This run uses the IHP SG13G2 PDK with a modified .lib file. The gates' delay, capacitance and power values were changed, so the results differ from those of the original IHP SG13G2. The other PDK files (.lef, .gds, wire RC) are unchanged.

--- src/rtl/cic_comb_dec_if.sv ---
// Sample stream bundle for the CIC comb section: integrator samples in, decimated samples out.
// master = producer/consumer side, slave = the comb block.
interface cic_comb_dec_if #(
   parameter int DW = 26
);
   logic          din_valid;
   logic [DW-1:0] din;
   logic          dout_valid;
   logic [DW-1:0] dout;

   modport master (
      output din_valid,
      output din,
      input  dout_valid,
      input  dout
   );

   modport slave (
      input  din_valid,
      input  din,
      output dout_valid,
      output dout
   );
endinterface

--- src/rtl/cic_comb_dec.sv ---
// Decimating comb section of a CIC decimator: keeps every R-th valid sample and runs N first-difference stages.
// Optional macro COMB_PIPE_EN registers every comb stage (latency N); otherwise one output register (latency 1).
module cic_comb_dec #(
   parameter int DW = 26,
   parameter int N  = 3,
   parameter int R  = 8
) (
   input  logic           clk,
   input  logic           rst,
   input  logic           sync_clr,
   cic_comb_dec_if.slave  bus
);
   localparam int            CW       = (R > 1) ? $clog2(R) : 1;
   localparam logic [CW-1:0] CNT_LAST = CW'(R - 1);

   logic [CW-1:0] cnt;
   logic          dstb;
   logic [DW-1:0] d [N];

   // Clear wins over a valid sample in the same cycle, so that sample is never kept.
   assign dstb = bus.din_valid && !sync_clr && (cnt == CNT_LAST);

   always_ff @(posedge clk or posedge rst) begin
      if (rst) begin
         cnt <= '0;
      end else if (sync_clr) begin
         cnt <= '0;
      end else if (bus.din_valid) begin
         cnt <= dstb ? '0 : cnt + 1'b1;
      end
   end

`ifdef COMB_PIPE_EN
   logic [DW-1:0] s [N];
   logic [N-1:0]  v;
   logic [DW-1:0] pin [N];
   logic [N-1:0]  pv;

   always_comb begin
      pin[0] = bus.din;
      pv[0]  = dstb;
      for (int k = 1; k < N; k++) begin
         pin[k] = s[k-1];
         pv[k]  = v[k-1];
      end
   end

   // Last stage data is dout itself and holds across a clear; only its valid bit drops.
   always_ff @(posedge clk or posedge rst) begin
      if (rst) begin
         v <= '0;
         for (int k = 0; k < N; k++) begin
            s[k] <= '0;
            d[k] <= '0;
         end
      end else if (sync_clr) begin
         v <= '0;
         for (int k = 0; k < N; k++) begin
            d[k] <= '0;
         end
         for (int k = 0; k < N - 1; k++) begin
            s[k] <= '0;
         end
      end else begin
         v <= pv;
         for (int k = 0; k < N; k++) begin
            if (pv[k]) begin
               s[k] <= pin[k] - d[k];
               d[k] <= pin[k];
            end
         end
      end
   end

   assign bus.dout       = s[N-1];
   assign bus.dout_valid = v[N-1];
`else
   logic [DW-1:0] sin [N];
   logic [DW-1:0] acc;
   logic [DW-1:0] dout_r;
   logic          dv_r;

   always_comb begin
      acc = bus.din;
      for (int k = 0; k < N; k++) begin
         sin[k] = acc;
         acc    = acc - d[k];
      end
   end

   always_ff @(posedge clk or posedge rst) begin
      if (rst) begin
         dout_r <= '0;
         dv_r   <= 1'b0;
         for (int k = 0; k < N; k++) begin
            d[k] <= '0;
         end
      end else if (sync_clr) begin
         dv_r <= 1'b0;
         for (int k = 0; k < N; k++) begin
            d[k] <= '0;
         end
      end else begin
         dv_r <= dstb;
         if (dstb) begin
            dout_r <= acc;
            for (int k = 0; k < N; k++) begin
               d[k] <= sin[k];
            end
         end
      end
   end

   assign bus.dout       = dout_r;
   assign bus.dout_valid = dv_r;
`endif
endmodule

--- src/flat_wrapper.sv ---
// flat-port wrapper written by rule: the top's interface ports become plain ports
module cic_comb_dec_flat 
#(
   parameter int DW = 26,
   parameter int N  = 3,
   parameter int R  = 8
)
  (clk, rst, sync_clr, bus_din_valid, bus_din, bus_dout_valid, bus_dout);
  cic_comb_dec_if #(.DW(DW)) bus_i ();
  input  logic clk;
  input  logic rst;
  input  logic sync_clr;
  input wire logic [$bits(bus_i.din_valid)-1:0] bus_din_valid;
  input wire logic [$bits(bus_i.din)-1:0] bus_din;
  output wire logic [$bits(bus_i.dout_valid)-1:0] bus_dout_valid;
  output wire logic [$bits(bus_i.dout)-1:0] bus_dout;
  assign bus_i.din_valid = bus_din_valid;
  assign bus_i.din = bus_din;
  assign bus_dout_valid = bus_i.dout_valid;
  assign bus_dout = bus_i.dout;
  cic_comb_dec #(.DW(DW), .N(N), .R(R)) u_core (.clk(clk), .rst(rst), .sync_clr(sync_clr), .bus(bus_i));
endmodule
--- config.mk ---
export PLATFORM = ihp-sg13g2
export DESIGN_NAME = cic_comb_dec_flat
export DESIGN_NICKNAME = d
export VERILOG_FILES = /design/src/rtl/cic_comb_dec_if.sv /design/src/rtl/cic_comb_dec.sv /design/src/flat_wrapper.sv
export SDC_FILE = /design/constraint.sdc
export NUM_CORES = 1
export LEC_CHECK = 0
export BUFFER_PORTS_ARGS = -buffer_cell sg13g2_buf_1
export CORE_AREA = 18 18 189 192
export CTS_BUF_LIST = sg13g2_buf_2
export DETAILED_ROUTE_END_ITERATION = 7
export DIE_AREA = 0 0 207 210
export LIB_FILES = /design/modified/sg13g2_stdcell_typ_1p20V_25C.lib
export PLACE_DENSITY = 0.91
export SLEW_MARGIN = 20
export SYNTH_ARGS = -nofsm -noshare
export SYNTH_HDL_FRONTEND = slang
export SYNTH_SLANG_ARGS = --single-unit
--- constraint.sdc ---
create_clock -name clk -period 8.2 [get_ports clk]
set_input_delay 1.23 -clock clk [delete_from_list [all_inputs] [get_ports clk]]
set_output_delay 1.23 -clock clk [all_outputs]
set_load 0.01 [all_outputs]
--- ihp-sg13g2_excerpts/config.mk ---
# Some lines of ihp-sg13g2/config.mk
# A value set with ?= is a default, which the design's own settings replace.
export DONT_USE_CELLS += \
sg13g2_lgcp_1 \
sg13g2_sighold \
sg13g2_slgcp_1 \
sg13g2_dfrbp_2
export MIN_ROUTING_LAYER    ?= Metal2
export MAX_ROUTING_LAYER    ?= Metal5
--- ihp-sg13g2_excerpts/tech.lef ---
# Some lines of ihp-sg13g2/lef/sg13g2_tech.lef
LAYER Metal1
  TYPE ROUTING ;
  DIRECTION HORIZONTAL ;
  PITCH 0.42 ;
  WIDTH 0.16 ;
END Metal1
LAYER Metal2
  TYPE ROUTING ;
  DIRECTION VERTICAL ;
  PITCH 0.48 ;
  WIDTH 0.20 ;
END Metal2
LAYER Metal3
  TYPE ROUTING ;
  DIRECTION HORIZONTAL ;
  PITCH 0.42 ;
  WIDTH 0.20 ;
END Metal3
LAYER Metal4
  TYPE ROUTING ;
  DIRECTION VERTICAL ;
  PITCH 0.48 ;
  WIDTH 0.20 ;
END Metal4
LAYER Metal5
  TYPE ROUTING ;
  DIRECTION HORIZONTAL ;
  PITCH 0.42 ;
  WIDTH 0.20 ;
END Metal5
# Some lines of ihp-sg13g2/lef/sg13g2_stdcell.lef
SITE CoreSite
  CLASS CORE ;
  SIZE 0.48 BY 3.78 ;
END CoreSite
--- ihp-sg13g2_excerpts/setRC.tcl ---
# Some lines of ihp-sg13g2/setRC.tcl
# Resistance in kohm and capacitance in pF, per um of wire. Final timing uses extracted values instead.
set_layer_rc -layer Metal2 -resistance 2.53519E-03 -capacitance 1.69121E-04
set_layer_rc -layer Metal3 -resistance 1.54329E-03 -capacitance 1.82832E-04
set_layer_rc -layer Metal4 -resistance 6.31424E-04 -capacitance 1.66454E-04
set_layer_rc -layer Metal5 -resistance 6.84051E-04 -capacitance 8.57431E-05
set_wire_rc -signal -resistance 2.07259E-03 -capacitance 1.73072E-04
set_wire_rc -clock -resistance 2.48603E-03 -capacitance 1.44812E-04
--- ihp-sg13g2_excerpts/modified/cells.lib ---
/* modified .lib: these are not the original PDK's values */
/* An excerpt, not the whole library; the values are the modified ones that the flow read. Cells:
   for some kinds of gate, the type with the most total area after synthesis of run 1. Some cells of
   the worst setup path after layout of run 1 are included. Some of that path's arcs have their
   delay table, with only the index points near the path's slews and loads. Of an arc's conditions,
   only those that set its delay on the path are kept. The other tables are samples, cut to their
   first index points. Other cells, attributes and tables are omitted. */
/* /design/modified/sg13g2_stdcell_typ_1p20V_25C.lib (modified) */
library (sg13g2_stdcell_typ_1p20V_25C) {
  delay_model : table_lookup;
  capacitive_load_unit (1,pf);
  leakage_power_unit : "1pW";
  time_unit : "1ns";
  voltage_unit : "1V";
  nom_voltage : 1.2;
  power_lut_template (POWER_7x7ds1) {
    variable_1 : input_transition_time;
    variable_2 : total_output_net_capacitance;
  }
  lu_table_template (TIMING_DELAY_7x7ds1) {
    variable_1 : input_net_transition;
    variable_2 : total_output_net_capacitance;
  }
  power_lut_template (passive_POWER_7x1ds1) {
    variable_1 : input_transition_time;
  }
  cell (sg13g2_a221oi_1) {
    area : 14.5152;
    pin (Y) {
      direction : "output";
      function : "!((A1*A2)+(B1*B2)+C1)";
      timing () {
        related_pin : "B2";
        timing_sense : negative_unate;
        timing_type : combinational;
        when : "(A1 * !A2 * B1 * !C1)";
        cell_rise (TIMING_DELAY_7x7ds1) {
          index_1 ("0.0186, 0.0966");
          index_2 ("0.039, 0.0648");
          values ( \
            "0.306466, 0.462846", \
            "0.327871, 0.484663" \
          );
        }
      }
    }
    pin (A1) {
      direction : "input";
      capacitance : 0.00246224;
      rise_capacitance : 0.00244124;
      fall_capacitance : 0.00248324;
    }
    pin (A2) {
      direction : "input";
      capacitance : 0.00249205;
      rise_capacitance : 0.00253213;
      fall_capacitance : 0.00245198;
    }
    pin (B1) {
      direction : "input";
      capacitance : 0.00242736;
      rise_capacitance : 0.00242045;
      fall_capacitance : 0.00243427;
    }
    pin (B2) {
      direction : "input";
      capacitance : 0.00250709;
      rise_capacitance : 0.00256076;
      fall_capacitance : 0.00245343;
    }
    pin (C1) {
      direction : "input";
      capacitance : 0.0023704;
      rise_capacitance : 0.0024347;
      fall_capacitance : 0.0023061;
    }
  }
  cell (sg13g2_a22oi_1) {
    area : 10.8486;
    cell_leakage_power : 159.695;
    pin (Y) {
      direction : "output";
      function : "!((A1*A2)+(B1*B2))";
    }
    pin (A1) {
      direction : "input";
      capacitance : 0.002576;
      rise_capacitance : 0.00255687;
      fall_capacitance : 0.00259512;
    }
    pin (A2) {
      direction : "input";
      capacitance : 0.00256942;
      rise_capacitance : 0.00261206;
      fall_capacitance : 0.00252679;
    }
    pin (B1) {
      direction : "input";
      capacitance : 0.00252143;
      rise_capacitance : 0.00263529;
      fall_capacitance : 0.00240758;
    }
    pin (B2) {
      direction : "input";
      capacitance : 0.00250277;
      rise_capacitance : 0.0025554;
      fall_capacitance : 0.00245016;
    }
  }
  cell (sg13g2_and2_1) {
    area : 9.072;
    cell_leakage_power : 308.246;
    pin (X) {
      direction : "output";
      function : "(A*B)";
    }
    pin (A) {
      direction : "input";
      capacitance : 0.0029748;
      rise_capacitance : 0.00297691;
      fall_capacitance : 0.00297267;
    }
    pin (B) {
      direction : "input";
      capacitance : 0.00296726;
      rise_capacitance : 0.00302971;
      fall_capacitance : 0.00290481;
    }
  }
  cell (sg13g2_and3_1) {
    area : 12.7008;
    pin (X) {
      direction : "output";
      function : "(A*B*C)";
      timing () {
        related_pin : "B";
        timing_sense : positive_unate;
        timing_type : combinational;
        cell_rise (TIMING_DELAY_7x7ds1) {
          index_1 ("0.0186, 0.0966, 0.174");
          index_2 ("0.001, 0.0234");
          values ( \
            "0.0574808, 0.101252", \
            "0.075273, 0.119462", \
            "0.0884825, 0.133637" \
          );
        }
      }
    }
    pin (A) {
      direction : "input";
      capacitance : 0.00296679;
      rise_capacitance : 0.00295846;
      fall_capacitance : 0.00297511;
    }
    pin (B) {
      direction : "input";
      capacitance : 0.00294186;
      rise_capacitance : 0.00299114;
      fall_capacitance : 0.00289258;
    }
    pin (C) {
      direction : "input";
      capacitance : 0.0029513;
      rise_capacitance : 0.00301463;
      fall_capacitance : 0.00288797;
    }
  }
  cell (sg13g2_buf_1) {
    area : 7.2576;
    cell_leakage_power : 254.832;
    pin (X) {
      direction : "output";
      function : "A";
      timing () {
        related_pin : "A";
        timing_sense : positive_unate;
        timing_type : combinational;
        cell_rise (TIMING_DELAY_7x7ds1) {
          index_1 ("0.0186, 0.0966, 0.174");
          index_2 ("0.0234, 0.039, 0.0648");
          values ( \
            "0.0957114, 0.13188, 0.19158", \
            "0.123859, 0.160086, 0.219693", \
            "0.141747, 0.177905, 0.237612" \
          );
        }
      }
    }
    pin (A) {
      direction : "input";
      capacitance : 0.00208232;
      rise_capacitance : 0.00210931;
      fall_capacitance : 0.00205533;
    }
  }
  cell (sg13g2_dfrbpq_1) {
    area : 48.9888;
    cell_leakage_power : 1163.98;
    pin (Q) {
      direction : "output";
      function : "IQ";
      timing () {
        related_pin : "CLK";
        timing_sense : non_unate;
        timing_type : rising_edge;
        cell_rise (TIMING_DELAY_7x7ds1) {
          index_1 ("0.0186, 0.0966, 0.174");
          index_2 ("0.001, 0.0234, 0.039");
          values ( \
            "0.0937872, 0.132934, 0.158923", \
            "0.11633, 0.155821, 0.18188", \
            "0.131731, 0.17115, 0.197203" \
          );
        }
      }
    }
    pin (CLK) {
      direction : "input";
      capacitance : 0.00324053;
      rise_capacitance : 0.00347414;
      fall_capacitance : 0.00296797;
      internal_power () {
        rise_power (passive_POWER_7x1ds1) {
          index_1 ("0.0186, 0.0966, 0.174");
          values ( \
            "0.0154655, 0.0149247, 0.0149617" \
          );
        }
      }
    }
    pin (D) {
      direction : "input";
      capacitance : 0.00166096;
      rise_capacitance : 0.00164915;
      fall_capacitance : 0.00167277;
    }
    pin (RESET_B) {
      direction : "input";
      capacitance : 0.00595139;
      rise_capacitance : 0.00596301;
      fall_capacitance : 0.0059417;
    }
    ff (IQ,IQN) {
      clear : "RESET_B'";
      clocked_on : "CLK";
      next_state : "D";
    }
  }
  cell (sg13g2_inv_1) {
    area : 5.4432;
    cell_leakage_power : 83.1642;
    pin (Y) {
      direction : "output";
      function : "!(A)";
      timing () {
        related_pin : "A";
        timing_sense : negative_unate;
        timing_type : combinational;
        cell_rise (TIMING_DELAY_7x7ds1) {
          index_1 ("0.0186, 0.0966, 0.174");
          index_2 ("0.001, 0.0234");
          values ( \
            "0.0148066, 0.0611258", \
            "0.02868, 0.0917129", \
            "0.0356107, 0.115942" \
          );
        }
      }
    }
    pin (A) {
      direction : "input";
      capacitance : 0.00252336;
      rise_capacitance : 0.0025689;
      fall_capacitance : 0.00247782;
    }
  }
  cell (sg13g2_mux2_1) {
    area : 18.144;
    cell_leakage_power : 386.752;
    pin (X) {
      direction : "output";
      function : "(!S*A0)+(S*A1)";
      timing () {
        related_pin : "A0";
        timing_sense : positive_unate;
        timing_type : combinational;
        cell_rise (TIMING_DELAY_7x7ds1) {
          index_1 ("0.0186, 0.0966, 0.174");
          index_2 ("0.001, 0.0234, 0.039");
          values ( \
            "0.0404365, 0.076582, 0.0993018", \
            "0.0586134, 0.0949291, 0.117698", \
            "0.0709826, 0.107755, 0.130598" \
          );
        }
      }
    }
    pin (A0) {
      direction : "input";
      capacitance : 0.00300299;
      rise_capacitance : 0.00304885;
      fall_capacitance : 0.00295713;
    }
    pin (A1) {
      direction : "input";
      capacitance : 0.00311538;
      rise_capacitance : 0.00316105;
      fall_capacitance : 0.00306971;
    }
    pin (S) {
      direction : "input";
      capacitance : 0.00545433;
      rise_capacitance : 0.00550432;
      fall_capacitance : 0.00540435;
    }
  }
  cell (sg13g2_nand2_1) {
    area : 7.2576;
    cell_leakage_power : 125.931;
    pin (Y) {
      direction : "output";
      function : "!(A*B)";
    }
    pin (A) {
      direction : "input";
      capacitance : 0.00303023;
      rise_capacitance : 0.00307402;
      fall_capacitance : 0.00298643;
    }
    pin (B) {
      direction : "input";
      capacitance : 0.00312703;
      rise_capacitance : 0.00325083;
      fall_capacitance : 0.00300321;
    }
  }
  cell (sg13g2_nand3_1) {
    area : 9.072;
    pin (Y) {
      direction : "output";
      function : "!(A*B*C)";
      timing () {
        related_pin : "A";
        timing_sense : negative_unate;
        timing_type : combinational;
        cell_fall (TIMING_DELAY_7x7ds1) {
          index_1 ("0.0186, 0.0966");
          index_2 ("0.001, 0.0234, 0.039");
          values ( \
            "0.0360223, 0.147799, 0.224111", \
            "0.0569249, 0.178006, 0.254753" \
          );
        }
      }
    }
    pin (A) {
      direction : "input";
      capacitance : 0.00302376;
      rise_capacitance : 0.00306153;
      fall_capacitance : 0.00298599;
    }
    pin (B) {
      direction : "input";
      capacitance : 0.00315996;
      rise_capacitance : 0.00327066;
      fall_capacitance : 0.00304927;
    }
    pin (C) {
      direction : "input";
      capacitance : 0.00312813;
      rise_capacitance : 0.00325526;
      fall_capacitance : 0.00300099;
    }
  }
  cell (sg13g2_nor2_1) {
    area : 7.2576;
    cell_leakage_power : 93.7036;
    pin (Y) {
      direction : "output";
      function : "!(A+B)";
    }
    pin (A) {
      direction : "input";
      capacitance : 0.00331434;
      rise_capacitance : 0.00328328;
      fall_capacitance : 0.00334541;
    }
    pin (B) {
      direction : "input";
      capacitance : 0.00318178;
      rise_capacitance : 0.00326212;
      fall_capacitance : 0.00310142;
    }
  }
  cell (sg13g2_nor3_1) {
    area : 9.072;
    pin (Y) {
      direction : "output";
      function : "!(A+B+C)";
      timing () {
        related_pin : "B";
        timing_sense : negative_unate;
        timing_type : combinational;
        cell_rise (TIMING_DELAY_7x7ds1) {
          index_1 ("0.0186, 0.0966, 0.174");
          index_2 ("0.001, 0.0234");
          values ( \
            "0.0492169, 0.186414", \
            "0.0665732, 0.206237", \
            "0.0775719, 0.224342" \
          );
        }
      }
    }
    pin (A) {
      direction : "input";
      capacitance : 0.00328197;
      rise_capacitance : 0.00323744;
      fall_capacitance : 0.00332648;
    }
    pin (B) {
      direction : "input";
      capacitance : 0.00329426;
      rise_capacitance : 0.00328379;
      fall_capacitance : 0.00330475;
    }
    pin (C) {
      direction : "input";
      capacitance : 0.00315965;
      rise_capacitance : 0.00324404;
      fall_capacitance : 0.00307526;
    }
  }
  cell (sg13g2_o21ai_1) {
    area : 9.072;
    cell_leakage_power : 222.886;
    pin (Y) {
      direction : "output";
      function : "!((A1+A2)*B1)";
      timing () {
        related_pin : "A1";
        timing_sense : negative_unate;
        timing_type : combinational;
        cell_fall (TIMING_DELAY_7x7ds1) {
          index_1 ("0.0186, 0.0966");
          index_2 ("0.001, 0.0234, 0.039");
          values ( \
            "0.0250251, 0.0763474, 0.111292", \
            "0.0395346, 0.0953397, 0.130537" \
          );
        }
      }
      internal_power () {
        related_pin : "B1";
        rise_power (POWER_7x7ds1) {
          index_1 ("0.0186, 0.0966, 0.174");
          index_2 ("0.001, 0.0234");
          values ( \
            "0.00331419, 0.00431921", \
            "0.00301405, 0.00385732", \
            "0.00330422, 0.00357423" \
          );
        }
      }
    }
    pin (A1) {
      direction : "input";
      capacitance : 0.00374242;
      rise_capacitance : 0.00384524;
      fall_capacitance : 0.0036396;
    }
    pin (A2) {
      direction : "input";
      capacitance : 0.00370807;
      rise_capacitance : 0.00391557;
      fall_capacitance : 0.00350056;
    }
    pin (B1) {
      direction : "input";
      capacitance : 0.00356269;
      rise_capacitance : 0.00366258;
      fall_capacitance : 0.0034628;
    }
  }
  cell (sg13g2_or2_1) {
    area : 9.072;
    cell_leakage_power : 133.278;
    pin (X) {
      direction : "output";
      function : "(A+B)";
    }
    pin (A) {
      direction : "input";
      capacitance : 0.00244406;
      rise_capacitance : 0.00243471;
      fall_capacitance : 0.00245341;
    }
    pin (B) {
      direction : "input";
      capacitance : 0.00227415;
      rise_capacitance : 0.00232547;
      fall_capacitance : 0.00222282;
    }
  }
  cell (sg13g2_or4_1) {
    area : 14.5152;
    pin (X) {
      direction : "output";
      function : "(A+B+C+D)";
      timing () {
        related_pin : "C";
        timing_sense : positive_unate;
        timing_type : combinational;
        cell_fall (TIMING_DELAY_7x7ds1) {
          index_1 ("0.0186, 0.0966");
          index_2 ("0.039, 0.0648");
          values ( \
            "0.268152, 0.324496", \
            "0.291899, 0.348028" \
          );
        }
      }
    }
    pin (A) {
      direction : "input";
      capacitance : 0.00256197;
      rise_capacitance : 0.00257501;
      fall_capacitance : 0.00254893;
    }
    pin (B) {
      direction : "input";
      capacitance : 0.00247218;
      rise_capacitance : 0.00250693;
      fall_capacitance : 0.00243744;
    }
    pin (C) {
      direction : "input";
      capacitance : 0.00243975;
      rise_capacitance : 0.00249022;
      fall_capacitance : 0.00238929;
    }
    pin (D) {
      direction : "input";
      capacitance : 0.00235847;
      rise_capacitance : 0.0024617;
      fall_capacitance : 0.00225523;
    }
  }
  cell (sg13g2_xnor2_1) {
    area : 14.5152;
    cell_leakage_power : 447.964;
    pin (Y) {
      direction : "output";
      function : "!(A^B)";
      timing () {
        related_pin : "B";
        timing_sense : non_unate;
        timing_type : combinational;
        cell_rise (TIMING_DELAY_7x7ds1) {
          index_1 ("0.0186, 0.0966");
          index_2 ("0.001, 0.0234, 0.039");
          values ( \
            "0.0339408, 0.129751, 0.194568", \
            "0.0543162, 0.155681, 0.220706" \
          );
        }
      }
      internal_power () {
        related_pin : "B";
        rise_power (POWER_7x7ds1) {
          index_1 ("0.0186, 0.0966");
          index_2 ("0.001, 0.0234, 0.039");
          values ( \
            "0.011057, 0.011011, 0.0107602", \
            "0.0105883, 0.0108074, 0.0107542" \
          );
        }
      }
    }
    pin (A) {
      direction : "input";
      capacitance : 0.00590288;
      rise_capacitance : 0.00593773;
      fall_capacitance : 0.00586803;
    }
    pin (B) {
      direction : "input";
      capacitance : 0.00534273;
      rise_capacitance : 0.00536509;
      fall_capacitance : 0.00532036;
    }
  }
}
Results with the modified .lib:
=== The excerpt's cells in the synthesized netlist of run 1 ===
{| class="wikitable"
|+ Cells by type
! cell !! number !! total area (um^2)
|-
| dfrbpq_1 || 108 || 5290.8
|-
| xnor2_1 || 86 || 1248.3
|-
| o21ai_1 || 129 || 1170.3
|-
| nand2_1 || 156 || 1132.2
|-
| buf_1 || 93 || 675.0
|-
| inv_1 || 107 || 582.4
|-
| a22oi_1 || 51 || 553.3
|-
| nor2_1 || 64 || 464.5
|-
| nor3_1 || 49 || 444.5
|-
| nand3_1 || 44 || 399.2
|-
| and2_1 || 39 || 353.8
|-
| a221oi_1 || 23 || 333.8
|-
| or2_1 || 25 || 226.8
|-
| mux2_1 || 11 || 199.6
|-
| and3_1 || 15 || 190.5
|-
| or4_1 || 8 || 116.1
|-
| other types (22) || 341 || 3853.8
|-
| total || 1349 || 17234.9
|}

=== Worst setup path after layout of run 1, arc by arc ===
With extracted wires. A load is pins plus wire; the timer also models wire resistance, so a delay can differ from the table's value at that load.

* Path type: input to register
* Input arrival: 1.2300 ns

{| class="wikitable"
|+ Arcs
! cell !! pins !! edge in and out !! input wire delay (ns) !! input slew (ns) !! fanout !! output load (pF) !! arc delay (ns)
|-
| buf_1 || A to X || fall to fall || 0.0000 || 0.0000 || 8 || 0.0363 || 0.1064
|-
| nor2b_2 || A to Y || fall to rise || 0.0004 || 0.0974 || 4 || 0.0174 || 0.0727
|-
| o21ai_1 || A1 to Y || rise to fall || 0.0001 || 0.0666 || 4 || 0.0248 || 0.0911
|-
| a221oi_1 || B2 to Y || fall to rise || 0.0002 || 0.0856 || 7 || 0.0408 || 0.3351
|-
| nor4_2 || C to Y || rise to fall || 0.0009 || 0.3829 || 3 || 0.0136 || 0.0932
|-
| or4_1 || C to X || fall to fall || 0.0001 || 0.0653 || 8 || 0.0438 || 0.2923
|-
| a221oi_1 || A1 to Y || fall to rise || 0.0012 || 0.1468 || 3 || 0.0226 || 0.2377
|-
| nor3_1 || B to Y || rise to fall || 0.0006 || 0.2316 || 1 || 0.0046 || 0.0655
|-
| nor4_1 || B to Y || fall to rise || 0.0000 || 0.0439 || 2 || 0.0101 || 0.1573
|-
| a221oi_1 || C1 to Y || rise to fall || 0.0002 || 0.1527 || 7 || 0.0327 || 0.1195
|-
| nor3_1 || B to Y || fall to rise || 0.0007 || 0.1536 || 2 || 0.0059 || 0.1064
|-
| a221oi_1 || C1 to Y || rise to fall || 0.0000 || 0.0865 || 1 || 0.0047 || 0.0404
|-
| (+3 left out) || n/a || n/a || n/a || n/a || n/a || n/a || n/a
|-
| buf_1 || A to X || fall to fall || 0.0000 || 0.0651 || 8 || 0.0319 || 0.1220
|-
| nand4_1 || C to Y || fall to rise || 0.0002 || 0.0867 || 1 || 0.0039 || 0.0578
|-
| and3_1 || B to X || rise to rise || 0.0000 || 0.0498 || 1 || 0.0040 || 0.0705
|-
| nand3_1 || A to Y || rise to fall || 0.0000 || 0.0207 || 2 || 0.0092 || 0.0776
|-
| xnor2_1 || B to Y || fall to rise || 0.0000 || 0.0824 || 2 || 0.0068 || 0.0768
|-
| buf_1 || A to X || rise to rise || 0.0000 || 0.0660 || 8 || 0.0341 || 0.1375
|-
| buf_1 || A to X || rise to rise || 0.0002 || 0.1199 || 7 || 0.0316 || 0.1481
|-
| nor4_1 || D to Y || rise to fall || 0.0004 || 0.1121 || 1 || 0.0042 || 0.0448
|-
| nor4_1 || A to Y || fall to rise || 0.0000 || 0.0322 || 1 || 0.0039 || 0.1067
|-
| nand4_1 || C to Y || rise to fall || 0.0000 || 0.0892 || 3 || 0.0139 || 0.1698
|-
| or4_1 || B to X || fall to fall || 0.0001 || 0.1496 || 1 || 0.0040 || 0.2123
|-
| nand4_1 || D to Y || fall to rise || 0.0000 || 0.0416 || 1 || 0.0028 || 0.0406
|}

* Arrival: 4.5478 ns
* Required time: 8.4299 ns
* Slack: 3.8821 ns

Results with the modified .lib:
==> impl_metrics.json, run 1 <==
{
  "violations": "fanout limit",
  "slowest_delay_ns": 0.34,
  "boundaryPins": 57,
  "syn_avg_cell_area_um2": 12.8,
  "synth_top_area_share_pct": 30.7,
  "drc": 0,
  "netlist_area_um2": 17200,
  "routed_wl_um": 30300,
  "setup_tns_ns": 0,
  "fp.dieW_um": 207,
  "slowest_stage": "a221oi_1",
  "status": "complete, but fails checks",
  "yosys.cell_count.top_type": "nand2_1",
  "wl_per_cell_um": 22.1,
  "first_global_vias": 8516,
  "fmax_mhz": 232,
  "rsz0062_at_grt": "no",
  "synth_top_cell_by_area": "dfrbpq_1",
  "wl_metal2_um": 16000,
  "grt_use_total_pct": 9.18,
  "clock_latency_ns": 0.31,
  "row_count": 45,
  "drv_slew": 0,
  "cp_max_fo": 8,
  "portBuffers": 56,
  "crit_buf_inv": 4,
  "drv_fanout": 1,
  "start_util_pct": 59.5,
  "dp_hpwl_um": 23800,
  "finClkSkew_ns": 0.0157,
  "critical_path.top_delay_family": "simple AND/OR/NAND/NOR gates",
  "slew_headroom_pct": 84.7,
  "grt_pass1_wl_um": 49600,
  "period_share_pct": 52.7,
  "dieArea_um2": 43500,
  "syn_inst": 1349,
  "clk_pin_slew_ns": 0.07,
  "ir_drop_v": 0.000958,
  "n_tap_cell": 0,
  "post_cts_resize_count": 0,
  "root_buffer": "buf_2",
  "synthFlopType": "dfrbpq_1",
  "antenna_found_initial": 0,
  "p_leak_nw": 1250,
  "ys_seq_elements": 108,
  "tritoncts": "done",
  "antennaDiodeCount": 0,
  "required_ns": 8.43,
  "p_per_area_nw_per_um2": 76.5,
  "drtIter0Drc": 726,
  "antenna_left": 0,
  "crit_type": "primary input to flop",
  "vias": 9248,
  "fin_crit_ns": 4.32,
  "fin_cells": 1373,
  "core-area_um2": 29000,
  "synth-seq-area-share_pct": 30.7,
  "routed_via_density": 6.74,
  "synthTopCellsByArea": "dfrbpq_1, xnor2_1, o21ai_1, nand2_1, buf_1",
  "setup_violations": 0,
  "hold_violations": 0,
  "ctsLongestPathBuffers": 2,
  "wl_metal3_um": 12900,
  "clock-sinks": 108,
  "ys_types": 38,
  "postCtsSetupRepairBufs": 0,
  "htree_levels": 4,
  "holdBufCountCts": 0,
  "max_cap_violations": 0,
  "drive_above_1_share_pct": 3.06,
  "worst-endpoint-arrival_ns": 4.55,
  "end_kind": "flop",
  "die_h_um": 210,
  "dp_cells": 1352,
  "synth_nets": 1379,
  "numCtsBuffers": 17,
  "dr_wl_metal4_um": 1400,
  "critPathLaunchType": "primary input",
  "yosysWarnings": 1,
  "grt_max_degree": 17,
  "fin_nets": 1401,
  "first_pass_iters": 5,
  "grt-ovfl-total": 0,
  "area_growth_syn_to_layout_pct": 0.137,
  "worst-slew-pin-transition_ns": 0.383,
  "place_congestion": 0.495,
  "synth_commonest_cells": "nand2_1, o21ai_1, dfrbpq_1",
  "hold_path_class": "flop to flop"
}
## report_power, final
group / total (mW) / switching, mW / internal [mW]
Sequential: 0.989 / 0.000905 / 0.988
Clock: 0.207 / 0.124 / 0.0815
Combinational: 0.125 / 0.0680 / 0.0568
## state kept, by name, indices dropped and copies added, names as in the netlist
register,count
u_core.d,78
u_core.bus.dout,26
u_core.cnt,3
u_core.bus.dout_valid,1
## metrics by stage
stage / util, % / cell area [um^2] / power (mW) / hold slack [ns] / worst slack [ns]
floorplan: - / 17200 / 1.12 / 0.158 / 4.33
global placement: 58.9 / 17100 / 1.13 / 0.163 / 3.74
detailed placement: 58.9 / 17100 / 1.13 / 0.165 / 3.63
CTS: 59.5 / 17300 / 1.32 / 0.176 / 3.96
global route: 59.5 / 17300 / 1.35 / 0.186 / 3.62
finish: 59.5 / 17300 / 1.32 / 0.177 / 3.88
## final cells by class
type	instances	area, um^2
Fill cell	1630	11700
Multi-Input combinational cell	1010	10300
Sequential cell	108	5290
Timing Repair Buffer	127	922
Inverter	107	582
Clock buffer	17	154
Clock inverter	4	21.8
## kinds of logic (layout without fill, tap and decap cells)
logic type             after synthesis  count (layout)  share of synthesized area [%]
AO/OA/AOI/OAI                      296             296                           17.6
buffers and inverters              231             255                           9.61
multiplexers                        11              11                           1.16
flip-flops                         108             108                           30.7
XOR/XNOR                           111             111                           9.35
AND/OR/NAND/NOR                    592             592                           31.6
## path summary, 6_finish.rpt
kind / startpoint / endpoint / slack, ns / cells after the start
worst max-delay path: bus_din[0] / u_core.bus.dout[25]$_DFFE_PP0P_ / 3.88 / 27
worst min-delay path: u_core.bus.dout[6]$_DFFE_PP0P_ / u_core.bus.dout[6]$_DFFE_PP0P_ / 0.18 / 2
worst max register to register: u_core.d[52]$_DFFE_PP0P_ / u_core.bus.dout[25]$_DFFE_PP0P_ / 4.71 / 26
min in group asynchronous: rst / u_core.bus.dout[23]$_DFFE_PP0P_ / 1.14 / 2
max in group asynchronous: rst / u_core.d[12]$_DFFE_PP0P_ / 5.86 / 8
worst min register to register: u_core.bus.dout[6]$_DFFE_PP0P_ / u_core.bus.dout[6]$_DFFE_PP0P_ / 0.18 / 2
## metal layers
layer   part of all wire [%]  vias to the layer above  global-route usage [%]
Metal1                     -                     4721                       -
Metal2                    53                     4211                    23.4
Metal3                    42                      312                    13.9
Metal4                   4.6                        4                   0.359
Metal5                 0.040                        -                       0
## worst min-delay path: stages, from the launching register on
cell,delay (ns)
dfrbpq_1,0.12
nand2_1,0.03
o21ai_1,0.02
## cells in the final DEF, fill, tap and decap left out, drive strengths merged, types with 44 or more instances in the layout
master	count
nor2	68
inv	111
a21oi	62
nand3	44
a22oi	51
dfrbpq	108
nand2	158
nand2b	46
nor3	54
buf	144
o21ai	129
xnor2	86
nor4	46
Power figures use the tool's default switching activity.
==> run 2, diff against run 1 <==
==> constraint.sdc (replaced) <==
create_clock -name clk -period 4.03 [get_ports clk]
set_input_delay 0.6045 -clock clk [delete_from_list [all_inputs] [get_ports clk]]
set_output_delay 0.6045 -clock clk [all_outputs]
set_load 0.01 [all_outputs]
Results with the modified .lib:
==> impl_metrics.json, run 2 (same netlist as run 1, synthesis figures left out) <==
{
  "post_cts_resize_count": 0,
  "max_cap_violations": 0,
  "period_share_pct": 89.4,
  "holdBufCountCts": 0,
  "dieArea_um2": 43500,
  "fmax_mhz": 277,
  "p_leak_nw": 1250,
  "grt_use_total_pct": 9.53,
  "dr_wl_metal4_um": 1580,
  "portBuffers": 56,
  "finClkSkew_ns": 0.0143,
  "antenna_left": 0,
  "root_buffer": "buf_2",
  "critPathLaunchType": "primary input",
  "swShare_pct": 14.8,
  "largest_reg_flops": 78,
  "fin_crit_ns": 3.60,
  "drtIter0Drc": 913,
  "final_common_cell": "nand2_1",
  "p_per_area_nw_per_um2": 156,
  "regArea_um2": 5290,
  "grt_pass1_wl_um": 51700,
  "placed_cell_area_um2": 17100,
  "top_register": "u_core.d",
  "slew_headroom_pct": 87.2,
  "p_int_mw": 2.29,
  "clock_power_share_pct": 15.7,
  "wl_metal3_um": 13100,
  "routed_via_density": 6.76,
  "rsz0062_at_grt": "no",
  "drc": 0,
  "end_kind": "flop",
  "fillers": 1621,
  "ir_drop_v": 0.00254,
  "first_global_vias": 8802,
  "dp_hpwl_um": 24600,
  "power.switching_mw": 0.398,
  "fp.dieW_um": 207,
  "first_pass_iters": 5,
  "start_util_pct": 59.5,
  "grt_max_degree": 17,
  "core-area_um2": 29000,
  "clock-sinks": 108,
  "reg2reg_slack_ns": 0.64,
  "total_power_mw": 2.69,
  "worst-slew-pin-transition_ns": 0.321,
  "row_count": 45,
  "clock_latency_ns": 0.29,
  "cp_max_fo": 8,
  "routed_wl_um": 31200,
  "antennaDiodeCount": 0,
  "fin_area_um2": 17300,
  "hold_path_class": "flop to flop",
  "tritoncts": "done",
  "drv_fanout": 1,
  "drive_above_1_share_pct": 3.05,
  "worst-endpoint-arrival_ns": 3.82,
  "boundaryPins": 57,
  "ctsLongestPathBuffers": 2,
  "postCtsSetupRepairBufs": 0,
  "grt-ovfl-total": 0,
  "place_congestion": 0.494,
  "htree_levels": 4,
  "die_h_um": 210,
  "multi_input_area_um2": 10300,
  "setup_tns_ns": 0,
  "n_tap_cell": 0,
  "antenna_found_initial": 0,
  "required_ns": 4.25,
  "wl_per_cell_um": 22.7,
  "p_seq_share_pct": 74.7,
  "power_frac_comb_pct": 9.5,
  "setup_violations": 0,
  "fin_nets": 1404,
  "numCtsBuffers": 17,
  "wl_metal2_um": 16400,
  "violations": "fanout limit",
  "area_growth_syn_to_layout_pct": 0.263,
  "status": "complete, but fails checks",
  "crit_type": "primary input to flop",
  "layout_common_cells": "nand2_1, buf_1, o21ai_1",
  "vias": 9303,
  "clk_pin_slew_ns": 0.07,
  "top_layer": "Metal5",
  "drv_slew": 0,
  "hold_violations": 0
}
run 2: cell types whose count changed in the layout (fill, tap and decap cells not counted):
| cell | delta |
|---|---|
| buf_1 | +3 |
run 2: critical path, cell delays in order:
cell and delay, ns:
buf_1 0.12, nor2b_2 0.06, o21ai_1 0.15, a221oi_1 0.17, buf_1 0.12, buf_1 0.12
or4_1 0.19, a221oi_1 0.10, a22oi_1 0.07, a21o_1 0.09, a21o_2 0.10, o21ai_1 0.09
a21o_1 0.14, nand4_1 0.25, nand4_1 0.08, and4_1 0.14, and3_2 0.09, nor4_1 0.05
nor3_2 0.10, o21ai_1 0.10, o21ai_1 0.09, or2_1 0.15, nor4_1 0.05, nor4_1 0.13
nand4_1 0.20, or4_1 0.22, nand4_1 0.04
run 2: stage by stage:
step | worst slack (ns) | std cells | util (%) | hold slack (ns)
after floorplan | 0.782 | 1349 | - | 0.158
after global placement | 0.364 | 1355 | 59.0 | 0.164
after detailed placement | 0.203 | 1355 | 59.0 | 0.166
after CTS | 0.527 | 1376 | 59.6 | 0.178
after global routing | 0.168 | 1376 | 59.6 | 0.188
final | 0.426 | 1376 | 59.6 | 0.175
run 2: area by class of cell:
cell class,instances,share of cell area (%)
Timing Repair Buffer,130,5.46
Sequential cell,108,30.6
Inverter,107,3.37
Clock buffer,17,0.892
Clock inverter,4,0.126
Multi-Input combinational cell,1010,59.5
run 2: final timing paths:
path,start,endpoint,depth (start not counted)
min reg2reg,u_core.bus.dout[8]$_DFFE_PP0P_,u_core.bus.dout[8]$_DFFE_PP0P_,2
max reg2reg,u_core.d[52]$_DFFE_PP0P_,u_core.bus.dout[25]$_DFFE_PP0P_,25
min,u_core.bus.dout[8]$_DFFE_PP0P_,u_core.bus.dout[8]$_DFFE_PP0P_,2
min in group asynchronous,rst,u_core.d[51]$_DFFE_PP0P_,2
max,bus_din[0],u_core.bus.dout[25]$_DFFE_PP0P_,27
max in group asynchronous,rst,u_core.d[12]$_DFFE_PP0P_,6
run 2: routing by layer:
| layer | GRT usage, % | vias up |
|---|---|---|
| Metal1 | - | 4727 |
| Metal3 | 14.3 | 335 |
| Metal5 | 0 | - |
| Metal4 | 0.0799 | 7 |
| Metal2 | 24.8 | 4234 |
run 2: power groups by stage:
stage	Combinational [mW]	Clock [mW]	Sequential, mW
2_1_floorplan	0.208	0	2.06
3_3_place_gp	0.246	0	2.06
3_5_place_dp	0.254	0	2.06
4_1_cts	0.255	0.433	2.01
5_1_grt	0.279	0.471	2.00
6_report	0.257	0.423	2.01
==> run 3, diff against run 2 <==
--- a/config.mk
+++ b/config.mk
@@ -11,7 +11,7 @@
 export DETAILED_ROUTE_END_ITERATION = 7
 export DIE_AREA = 0 0 207 210
 export LIB_FILES = /design/modified/sg13g2_stdcell_typ_1p20V_25C.lib
-export PLACE_DENSITY = 0.91
+export PLACE_DENSITY_LB_ADDON = 0.15
 export SLEW_MARGIN = 20
 export SYNTH_ARGS = -nofsm -noshare
 export SYNTH_HDL_FRONTEND = slang
Results with the modified .lib:
==> impl_metrics.json, run 3 (same netlist as run 1, synthesis figures left out) <==
{
  "layout_common_cells": "nand2_1, buf_1, o21ai_1",
  "first_pass_iters": 5,
  "clock_latency_ns": 0.31,
  "post_cts_resize_count": 0,
  "fp.dieW_um": 207,
  "clock-sinks": 108,
  "fmax_mhz": 274,
  "setup_violations": 0,
  "reg2reg_from": "u_core.d[52]$_DFFE_PP0P_",
  "vias": 8905,
  "postCtsSetupRepairBufs": 0,
  "rsz0062_at_grt": "no",
  "cp_max_fo": 8,
  "htree_levels": 4,
  "ctsLongestPathBuffers": 2,
  "dp_hpwl_um": 24200,
  "top_register": "u_core.d",
  "fin_nets": 1405,
  "portBuffers": 56,
  "grt_pass1_wl_um": 51100,
  "wl_metal3_um": 13700,
  "row_count": 45,
  "drc": 0,
  "required_ns": 4.27,
  "end_kind": "flop",
  "fin_cells": 1377,
  "tritoncts": "done",
  "wl_metal2_um": 16200,
  "final_common_cell": "nand2_1",
  "antenna_found_initial": 0,
  "routed_via_density": 6.47,
  "grt_max_degree": 17,
  "largest_reg_flops": 78,
  "hold_path_class": "flop to flop",
  "die_h_um": 210,
  "drv_slew": 0,
  "root_buffer": "buf_2",
  "ir_drop_v": 0.00182,
  "routed_wl_um": 30800,
  "hold_violations": 0,
  "grt-ovfl-total": 0,
  "total_power_mw": 2.69,
  "antennaDiodeCount": 0,
  "dieArea_um2": 43500,
  "grt_use_total_pct": 9.52,
  "max_cap_violations": 0,
  "start_util_pct": 59.5,
  "violations": "fanout limit",
  "drtIter0Drc": 550,
  "min_from": "u_core.bus.dout[0]$_DFFE_PP0P_",
  "area_growth_syn_to_layout_pct": 0.305,
  "place_congestion": 0.478,
  "period_share_pct": 90.5,
  "antenna_left": 0,
  "p_per_area_nw_per_um2": 156,
  "numCtsBuffers": 17,
  "p_leak_nw": 1230,
  "wl_per_cell_um": 22.4,
  "timing.final.ws_setup_ns": 0.382,
  "place_ws_ns": 0.120,
  "fin_crit_ns": 3.65,
  "dp_cells": 1356,
  "setup_tns_ns": 0,
  "clk_pin_slew_ns": 0.08,
  "core-area_um2": 29000,
  "utilization_pct": 59.6,
  "worst-endpoint-arrival_ns": 3.89,
  "boundaryPins": 57,
  "crit_type": "primary input to flop",
  "drive_above_1_share_pct": 3.05,
  "critPathLaunch": "bus_din[0]",
  "dr_wl_metal4_um": 939,
  "drv_fanout": 1,
  "slew_headroom_pct": 83.2,
  "status": "complete, but fails checks",
  "holdBufCountCts": 0,
  "worst-slew-pin-transition_ns": 0.421,
  "finClkSkew_ns": 0.0196,
  "critPathLaunchType": "primary input",
  "n_tap_cell": 0,
  "first_global_vias": 8783
}
-- run 3: worst max-delay path: stages --
cell      delay [ns]
buf_1           0.10
nor2b_2         0.07
o21ai_1         0.09
a221oi_1        0.36
nor4_2          0.10
or4_1           0.20
buf_1           0.12
o21ai_1         0.07
xor2_1          0.17
inv_1           0.07
o21ai_1         0.09
a21o_1          0.13
nand4_1         0.24
nand4_1         0.09
and4_1          0.14
and3_2          0.09
nor4_1          0.05
nor3_2          0.11
o21ai_1         0.10
o21ai_1         0.09
or2_1           0.15
nor4_1          0.05
nor4_1          0.14
nand4_1         0.20
or4_1           0.22
nand4_1         0.04
-- run 3: path summary, 6_finish.rpt --
path	cells past startpoint	end	slack [ns]
setup reg to reg	25	u_core.bus.dout[25]$_DFFE_PP0P_	0.58
min in group asynchronous	2	u_core.d[75]$_DFFE_PP0P_	0.51
max in group asynchronous	6	u_core.bus.dout[15]$_DFFE_PP0P_	2.64
hold / removal	2	u_core.bus.dout[0]$_DFFE_PP0P_	0.18
hold reg to reg	2	u_core.bus.dout[0]$_DFFE_PP0P_	0.18
setup / recovery	26	u_core.bus.dout[25]$_DFFE_PP0P_	0.38
-- run 3: final cells by class --
type                       count  area [um^2]
clock buffer                  17          154
clock inverter                 4         21.8
fill                        1690        11700
inverter                     107          582
multi-input combinational   1010        10300
sequential                   108         5290
timing repair buffer         131          951
-- run 3: layer usage --
layer   global-route usage, %  share of wire (%)  vias up
Metal3                   15.3                 44      197
Metal5                      0                  0        -
Metal2                   23.4                 53     3982
Metal1                      -                  -     4726
Metal4                  0.110                3.0        0
-- run 3: report_power, final --
part / total [mW] / switching [mW] / internal (mW)
Clock: 0.424 / 0.257 / 0.166
Sequential: 2.01 / 0.00170 / 2.01
Combinational: 0.255 / 0.139 / 0.116
Total: 2.69 / 0.397 / 2.29
-- run 3: through the flow --
step	instance area, um^2	hold WS [ns]
floorplan	17200	0.158
global placement	17100	0.163
detailed placement	17100	0.165
CTS	17300	0.177
global route	17300	0.189
finish	17300	0.175
